$ cat config.mk
export PLATFORM = ihp-sg13g2
export DESIGN_NAME = pb_debounce
export DESIGN_NICKNAME = d
export VERILOG_FILES = /design/src/rtl/pb_debounce.sv
export SDC_FILE = /design/constraint.sdc
export NUM_CORES = 1
export LEC_CHECK = 0
export BUFFER_PORTS_ARGS = -buffer_cell sg13g2_buf_2
export CAP_MARGIN = 20
export CORE_MARGIN = 20
export CORE_UTILIZATION = 40
export CTS_BUF_LIST = sg13g2_buf_4 sg13g2_buf_8
export CTS_CLUSTER_DIAMETER = 30
export CTS_CLUSTER_SIZE = 6
export DETAILED_ROUTE_END_ITERATION = 8
export GPL_TIMING_DRIVEN = 0
export SETUP_SLACK_MARGIN = 0.02
export SYNTH_ARGS = -nofsm -noshare
export SYNTH_HDL_FRONTEND = slang
export SYNTH_SLANG_ARGS = --single-unit
export TNS_END_PERCENT = 10
$ cat constraint.sdc
create_clock -name clk -period 6.9 [get_ports clk]
set_input_delay 1.38 -clock clk [delete_from_list [all_inputs] [get_ports clk]]
set_output_delay 1.38 -clock clk [all_outputs]
set_load 0.005 [all_outputs]
$ cat src/rtl/pb_debounce.sv
// Two-channel push-button conditioner: synchronizer, debounce FSM, press pulse
// and stuck-button detector for the left and right buttons.
module pb_debounce #(
  parameter int unsigned DEB_CNT = 50000,
  parameter int unsigned CNT_W   = 16,
  parameter int unsigned STUCK_W = 24
) (
  input  logic clk,
  input  logic rst,
  input  logic pbl_raw,
  input  logic pbr_raw,
  output logic pbl,
  output logic pbr,
  output logic pbl_press,
  output logic pbr_press,
  output logic stuck_l,
  output logic stuck_r
);

  // Counter value on which the next disagreeing sample completes a debounce
  localparam logic [CNT_W-1:0] CNT_LAST = CNT_W'(DEB_CNT - 1);

  typedef enum logic [1:0] {
    IDLE = 2'd0,
    RISE = 2'd1,
    HIGH = 2'd2,
    FALL = 2'd3
  } state_t;

  logic [1:0] raw;
  logic [1:0] level_v;
  logic [1:0] press_v;
  logic [1:0] stuck_v;

  assign raw = {pbr_raw, pbl_raw};

  for (genvar i = 0; i < 2; i++) begin : g_chan
    state_t             state;
    logic               s1;
    logic               s2;
    logic [CNT_W-1:0]   cnt;
    logic [STUCK_W-1:0] hold;
    logic               level;
    logic               press;
    logic               stuck;
    logic               done_c;
    logic               fall_c;

    // A disagreeing sample that lands on the last count toggles the level
    always_comb begin
      done_c = 1'b0;
      fall_c = 1'b0;
      if ((s2 != level) && (cnt == CNT_LAST)) begin
        done_c = 1'b1;
        fall_c = level;
      end
    end

    // Two-flop synchronizer for the raw button
    always_ff @(posedge clk or posedge rst) begin
      if (rst) begin
        s1 <= 1'b0;
        s2 <= 1'b0;
      end else begin
        s1 <= raw[i];
        s2 <= s1;
      end
    end

    // Debounce FSM with registered level and press pulse
    always_ff @(posedge clk or posedge rst) begin
      if (rst) begin
        state <= IDLE;
        cnt   <= '0;
        level <= 1'b0;
        press <= 1'b0;
      end else begin
        press <= 1'b0;
        case (state)
          IDLE, RISE: begin
            if (!s2) begin
              state <= IDLE;
              cnt   <= '0;
            end else if (done_c) begin
              state <= HIGH;
              cnt   <= '0;
              level <= 1'b1;
              press <= 1'b1;
            end else begin
              state <= RISE;
              cnt   <= cnt + CNT_W'(1);
            end
          end
          HIGH, FALL: begin
            if (s2) begin
              state <= HIGH;
              cnt   <= '0;
            end else if (done_c) begin
              state <= IDLE;
              cnt   <= '0;
              level <= 1'b0;
            end else begin
              state <= FALL;
              cnt   <= cnt + CNT_W'(1);
            end
          end
          default: begin
            state <= IDLE;
            cnt   <= '0;
            level <= 1'b0;
          end
        endcase
      end
    end

    // Hold counter saturates while pressed; stuck mirrors the saturated state
    always_ff @(posedge clk or posedge rst) begin
      if (rst) begin
        hold  <= '0;
        stuck <= 1'b0;
      end else if (fall_c || !level) begin
        hold  <= '0;
        stuck <= 1'b0;
      end else if (hold != '1) begin
        hold  <= hold + STUCK_W'(1);
        stuck <= ((hold + STUCK_W'(1)) == '1);
      end else begin
        stuck <= 1'b1;
      end
    end

    assign level_v[i] = level;
    assign press_v[i] = press;
    assign stuck_v[i] = stuck;
  end

  assign pbl       = level_v[0];
  assign pbr       = level_v[1];
  assign pbl_press = press_v[0];
  assign pbr_press = press_v[1];
  assign stuck_l   = stuck_v[0];
  assign stuck_r   = stuck_v[1];

endmodule

Word-level counts from Yosys, hierarchy flattened
Index checks and enable logic that the tools add are counted.
Widths: inputs -> output; s select.
{ "totals": {"ff_bits": 94, "in_bits": 4, "elab_cells": 104} }
{ "op_classes": {"addsub": 4, "eq_ne": 22, "mux": 46, "n_reduce_logical": 16} }
{ "ops": {"columns": ["cell", "n"], "rows": [
  ["$mux 16", 6],
  ["$mux 24", 4],
  ["$pmux 16 s2", 2],
  ["$add 24x1->24 const B", 2],
  ["$eq 24x24->1 const B", 2],
  ["$ne 24x24->1 const B", 2],
  ["$add 16x1->16 const B", 2],
  ["$eq 16x16->1 const B", 2],
  ["$mux 1", 22],
  ["$mux 2", 8],
  ["$ne 2x2->1 const B", 8],
  ["$eq 2x2->1 const B", 4],
  ["$pmux 2 s2", 2],
  ["$reduce_and 4->1", 2],
  ["$reduce_or 2->1", 4],
  ["$eq 2x1->1 const B", 2],
  ["$logic_not 2->1", 2],
  ["$pmux 1 s2", 2],
  ["$reduce_bool 2->1", 2],
  ["$logic_and 1x1->1", 2],
  ["$logic_not 1->1", 2],
  ["$logic_or 1x1->1", 2],
  ["$ne 1x1->1", 2]
]} }

Depth between registers and ports, before layout
{ "depth": {"depth_word": 6, "depth_mapped": 8, "ltp_nobuf": 5} }

Worst setup path after synthesis
No wires, ideal clock.
{ "synth_path": {"path_kind": "reg2out", "startpoint": "reg g_chan[0].level (netlist: pbl)", "endpoint": "out pbl", "t_arrival_ns": 0.200, "required_time_ns": 5.520, "path_slack_ns": 5.320, "path_stages_with_launch": 1, "n_path_buf": 0, "path_cell_list": "dfrbpq_1"} }
{ "synth_lines": {"columns": ["item", "line", "rtl"], "rows": [
  ["from (decl)", "43", "logic level;"],
  ["from (signal assigned)", "75", "level <= 1'b0;"],
  ["from (signal assigned)", "87", "level <= 1'b1;"],
  ["from (signal assigned)", "101", "level <= 1'b0;"],
  ["to (decl)", "12", "output logic pbl,"]
]} }
No word-level cell between the ends.

==> report_table.html <==
<table>
<tr><th>Metric</th><th>Value</th></tr>
<tr><th colspan="2">GRT</th></tr>
<tr><td>Global-route total usage across every layer</td><td>0.0522</td></tr>
<tr><td>Metal4 Use GR</td><td>0.00113</td></tr>
<tr><td>GR Layer Usage Metal3</td><td>0.0824</td></tr>
<tr><td>Maximum number of pins on one net before global-route repair</td><td>17</td></tr>
<tr><td>Number of global-route vias before repair</td><td>3701</td></tr>
<tr><td>Routing usage on Metal2</td><td>0.131</td></tr>
<tr><td>Busiest grt layer</td><td>Metal2</td></tr>
<tr><td>First-pass GRT wire length</td><td>22000 um</td></tr>
<tr><td>Number of antenna violations at the first check in global routing</td><td>0</td></tr>
<tr><td>Gr ovfl total</td><td>0</td></tr>
<tr><th colspan="2">Run</th></tr>
<tr><td>Max-cap viol count</td><td>0</td></tr>
<tr><th colspan="2">STA</th></tr>
<tr><td>Slew Limit Fails</td><td>0</td></tr>
<tr><td>Count of endpoints failing setup in the final report</td><td>0</td></tr>
<tr><td>Final critical path time including I/O delays and setup</td><td>2.26 ns</td></tr>
<tr><td>Crit share post-route</td><td>0.328</td></tr>
<tr><td>Worst slew pin tran</td><td>0.415 ns</td></tr>
<tr><td>RSZ-0062 raised after global routing</td><td>no</td></tr>
<tr><td>Max Freq</td><td>442 MHz</td></tr>
<tr><td>Tightest slew margin relative to the limit</td><td>0.834</td></tr>
<tr><td>Worst clock skew</td><td>0.00557 ns</td></tr>
<tr><td>Number of endpoints with negative hold slack in the final report</td><td>0</td></tr>
<tr><td>Final-layout setup total negative slack</td><td>0 ns</td></tr>
<tr><td>Max-fanout violation count</td><td>1</td></tr>
<tr><th colspan="2">Finish</th></tr>
<tr><td>Number of filler cells placed in the layout</td><td>1222</td></tr>
<tr><td>Post-route design area</td><td>9420 um^2</td></tr>
<tr><td>Synth-to-Final Area Change</td><td>7.95%</td></tr>
<tr><td>Count of nets after finishing</td><td>568</td></tr>
<tr><td>Fraction of layout instances using a drive strength above 1</td><td>0.0972</td></tr>
<tr><td>Final standard cell count with taps included and fillers excluded</td><td>566</td></tr>
<tr><td>Final Core Density</td><td>0.445</td></tr>
<tr><td>Antenna Diode Count</td><td>0</td></tr>
<tr><th colspan="2">Synthesis</th></tr>
<tr><td>Post-synthesis register bit count</td><td>92</td></tr>
<tr><td>Sequential fraction of the synthesis area</td><td>0.517</td></tr>
<tr><td>Number of warning messages in the yosys log</td><td>1</td></tr>
<tr><td>Post-synthesis instance total</td><td>510</td></tr>
<tr><td>Area contributors post-synth</td><td>sg13g2_dfrbpq_1 (52%), sg13g2_nor2_1 (5.5%), sg13g2_xnor2_1 (3.7%)</td></tr>
<tr><td>Post-Syn Area per Cell</td><td>17.1 um^2</td></tr>
<tr><td>Post-Synthesis Net Count</td><td>514</td></tr>
<tr><td>Biggest area consumer among synthesized cells</td><td>sg13g2_dfrbpq_1</td></tr>
<tr><td>Cell area after technology mapping</td><td>8720 um^2</td></tr>
<tr><td>Distinct cell type count after synthesis</td><td>35</td></tr>
<tr><td>Synth top area share</td><td>0.517</td></tr>
<tr><th colspan="2">Floorplanning</th></tr>
<tr><td>Initial core utilization</td><td>0.412</td></tr>
<tr><td>I/O Pins</td><td>10</td></tr>
<tr><td>Number of tap cells added at floorplan</td><td>0</td></tr>
<tr><td>Height of the chip</td><td>188 um</td></tr>
<tr><td>Core box area</td><td>21200 um^2</td></tr>
<tr><td>Standard-cell rows</td><td>38</td></tr>
<tr><td>Total die area</td><td>35200 um^2</td></tr>
<tr><td>Die Wd</td><td>188 um</td></tr>
<tr><th colspan="2">Worst setup path</th></tr>
<tr><td>Worst endpoint data arrival time</td><td>2.31 ns</td></tr>
<tr><td>Launching element type of the critical path</td><td>primary input</td></tr>
<tr><td>Library cell contributing the largest single delay on the critical path</td><td>sg13g2_buf_1</td></tr>
<tr><td>Sort of element at the end of the critical path</td><td>asynchronous set/reset pin</td></tr>
<tr><td>Cell Chain, Critical Path</td><td>buf_2 &gt; inv_1 &gt; buf_1 &gt; buf_1 &gt; buf_1</td></tr>
<tr><td>Crit path top cell by count</td><td>sg13g2_buf_1</td></tr>
<tr><td>Delay of the slowest cell on the worst path</td><td>0.30 ns</td></tr>
<tr><td>Type of the worst setup path</td><td>in2async</td></tr>
<tr><td>Source of the critical timing path</td><td>rst</td></tr>
<tr><td>Peak fanout along the critical path</td><td>8</td></tr>
<tr><td>Worst EP required</td><td>6.94 ns</td></tr>
<tr><td>Reg-to-reg critical path startpoint</td><td>g_chan[0].cnt[4]$_DFF_PP0_</td></tr>
<tr><th colspan="2">Min path</th></tr>
<tr><td>Start point of the worst min-delay path</td><td>g_chan[1].s1$_DFF_PP0_</td></tr>
<tr><td>HP Class</td><td>reg2reg</td></tr>
<tr><th colspan="2">Clocking</th></tr>
<tr><td>Clk root buf</td><td>sg13g2_buf_8</td></tr>
<tr><td>Buffers inserted during post-CTS setup optimization</td><td>0</td></tr>
<tr><td>TritonCTS clock tree</td><td>done</td></tr>
<tr><td>Clock-pin slew reported for the worst setup and hold paths after clock tree synthesis</td><td>0.03 ns</td></tr>
<tr><td>Number of buffers inserted for hold repair after clock tree synthesis</td><td>0</td></tr>
<tr><td>Maximum level of the CTS H-tree</td><td>4</td></tr>
<tr><td>Clk Latency, worst-skew pair</td><td>0.23 ns</td></tr>
<tr><td>CTS Buf Count</td><td>17</td></tr>
<tr><td>Sink count of the clock tree</td><td>92</td></tr>
<tr><td>Cts repair resizes</td><td>0</td></tr>
<tr><td>Clock tree buffer depth</td><td>2</td></tr>
<tr><th colspan="2">Pwr</th></tr>
<tr><td>Leakage power</td><td>779 nW</td></tr>
<tr><td>Clock network fraction of total power</td><td>0.297</td></tr>
<tr><td>Post-layout power</td><td>1.06 mW</td></tr>
<tr><td>Switching share of power</td><td>0.138</td></tr>
<tr><td>Relative contribution of sequential cells to total power</td><td>0.688</td></tr>
<tr><td>Ratio of total power to cell area</td><td>112 nW/um^2</td></tr>
<tr><td>Cell-internal power</td><td>0.910 mW</td></tr>
<tr><td>Portion of total power attributed to combinational logic</td><td>0.015</td></tr>
<tr><td>Worst-case vdd ir drop</td><td>0.00123 V</td></tr>
<tr><td>Net switching power</td><td>0.146 mW</td></tr>
<tr><th colspan="2">Status</th></tr>
<tr><td>Result of the run</td><td>finished with violations</td></tr>
<tr><td>Violated checks</td><td>max-fanout violations</td></tr>
<tr><th colspan="2">Place</th></tr>
<tr><td>Number of input and output port buffers inserted</td><td>9</td></tr>
<tr><td>Detailed placement HPWL</td><td>9590 um</td></tr>
<tr><td>Number of placed instances with taps included</td><td>545</td></tr>
<tr><td>Standard cell area after detailed placement</td><td>8990 um^2</td></tr>
<tr><td>Final weighted congestion of routability-driven global placement</td><td>0.471</td></tr>
<tr><th colspan="2">Drt</th></tr>
<tr><td>Final antenna-violating net count</td><td>0</td></tr>
<tr><td>Vias per std cell</td><td>6.50</td></tr>
<tr><td>First-pass iteration count of the detailed router</td><td>4</td></tr>
<tr><td>Total wire length after detailed routing</td><td>13100 um</td></tr>
<tr><td>Iteration-0 DRC count of the detailed router</td><td>165</td></tr>
<tr><td>Overall via count from detail_route</td><td>3680</td></tr>
<tr><td>DRC errors left</td><td>0</td></tr>
<tr><td>Mean routed wirelength per cell</td><td>23.2 um</td></tr>
</table>
==> stage by stage <==
step / setup WS [ns] / hold slack, ns
after floorplan: 3.72 / 0.184
after global placement: 3.11 / 0.187
after detailed placement: 4.37 / 0.188
after CTS: 4.61 / 0.197
after global routing: 4.55 / 0.205
final: 4.64 / 0.195
==> path summary, 6_finish.rpt <==
kind,to,slack [ns],cells past startpoint
hold reg to reg,g_chan[1].s2$_DFF_PP0_,0.19,0
setup reg to reg,g_chan[0].hold[23]$_DFFE_PP0P_,5.01,9
hold / removal,g_chan[1].s2$_DFF_PP0_,0.19,0
setup / recovery,g_chan[0].hold[10]$_DFFE_PP0P_,4.64,5
max in group clk,pbl,4.95,1
min in group asynchronous,g_chan[1].hold[23]$_DFFE_PP0P_,1.59,3
==> critical path, delay by kind of cell <==
kind	cells	cell delay (ns)
buffers and inverters	5	0.93
==> power groups by stage <==
stage / clock (mW) / combinational [mW] / sequential, mW
floorplan: 0 / 0.00977 / 0.735
global placement: 0 / 0.0129 / 0.737
detailed placement: 0 / 0.0160 / 0.734
CTS: 0.322 / 0.0161 / 0.727
global route: 0.340 / 0.0176 / 0.727
finish: 0.314 / 0.0157 / 0.727
==> cell usage after synthesis <==
library cell      n
sg13g2_a21o_1     4
sg13g2_a21oi_1   34
sg13g2_a21oi_2    1
sg13g2_a221oi_1   1
sg13g2_a22oi_1    2
sg13g2_and2_1    11
sg13g2_and3_1    13
sg13g2_and4_1    16
sg13g2_and4_2     1
sg13g2_buf_1     19
sg13g2_buf_2      9
sg13g2_buf_4      6
sg13g2_buf_8      2
sg13g2_dfrbpq_1  92
sg13g2_inv_1     25
sg13g2_mux2_1     5
sg13g2_nand2_1   23
sg13g2_nand2_2    1
sg13g2_nand2b_1   6
sg13g2_nand3_1   22
sg13g2_nand3b_1   1
sg13g2_nand4_1   29
sg13g2_nor2_1    66
sg13g2_nor2_2     1
sg13g2_nor2b_1    2
sg13g2_nor3_1    24
sg13g2_nor3_2     3
sg13g2_nor4_1     7
sg13g2_nor4_2     5
sg13g2_o21ai_1   19
sg13g2_or2_1      7
sg13g2_or3_1      7
sg13g2_or4_1      3
sg13g2_xnor2_1   22
sg13g2_xor2_1    21
==> routing by layer <==
layer	routed length (um)	up-vias
Metal2	7220	1686
Metal5	0	-
Metal1	-	1945
Metal4	246	0
Metal3	5680	49
==> cells in the final DEF (no fill, tap or decap), types with 11 or more instances in the layout <==
cell type / Yosys / layout
sg13g2_dfrbpq_1: 92 / 92
sg13g2_buf_1: 19 / 45
sg13g2_a21oi_1: 34 / 34
sg13g2_buf_8: 2 / 19
sg13g2_xnor2_1: 22 / 22
sg13g2_and3_1: 13 / 13
sg13g2_nand4_1: 29 / 29
sg13g2_o21ai_1: 19 / 19
sg13g2_nor2_1: 66 / 66
sg13g2_and2_1: 11 / 11
sg13g2_and4_1: 16 / 16
sg13g2_inv_1: 25 / 29
sg13g2_nand3_1: 22 / 22
sg13g2_nand2_1: 23 / 23
sg13g2_buf_2: 9 / 18
sg13g2_nor3_1: 24 / 24
sg13g2_xor2_1: 21 / 21
==> cells by family after synthesis <==
group / after synthesis / synth area share
flops: 92 / 0.517
simple gates: 248 / 0.278
xor+xnor: 43 / 0.0715
compound gates: 61 / 0.0668
buf+inv: 61 / 0.0562
mux: 5 / 0.0104
==> flip-flops by register name (all words and copies together), names as in the netlist <==
| signal | cells |
|---|---|
| g_chan.s2 | 2 |
| pbr_press | 1 |
| g_chan.hold | 48 |
| stuck_l | 1 |
| g_chan.s1 | 2 |
| pbl | 1 |
| pbr | 1 |
| pbl_press | 1 |
| stuck_r | 1 |
| g_chan.cnt | 32 |
| g_chan.state | 2 |
==> cell type report <==
type	instances	area, um^2	area share
inverters	25	136	0.0145
repair buffers	35	270	0.0287
multi-input cells	357	3730	0.396
flip-flops and latches	92	4510	0.479
clock inverters	4	21.8	0.00231
plain buffers	36	354	0.0376
clock buffers	17	401	0.0426
Note: power is estimated with default switching activity, not from simulation.
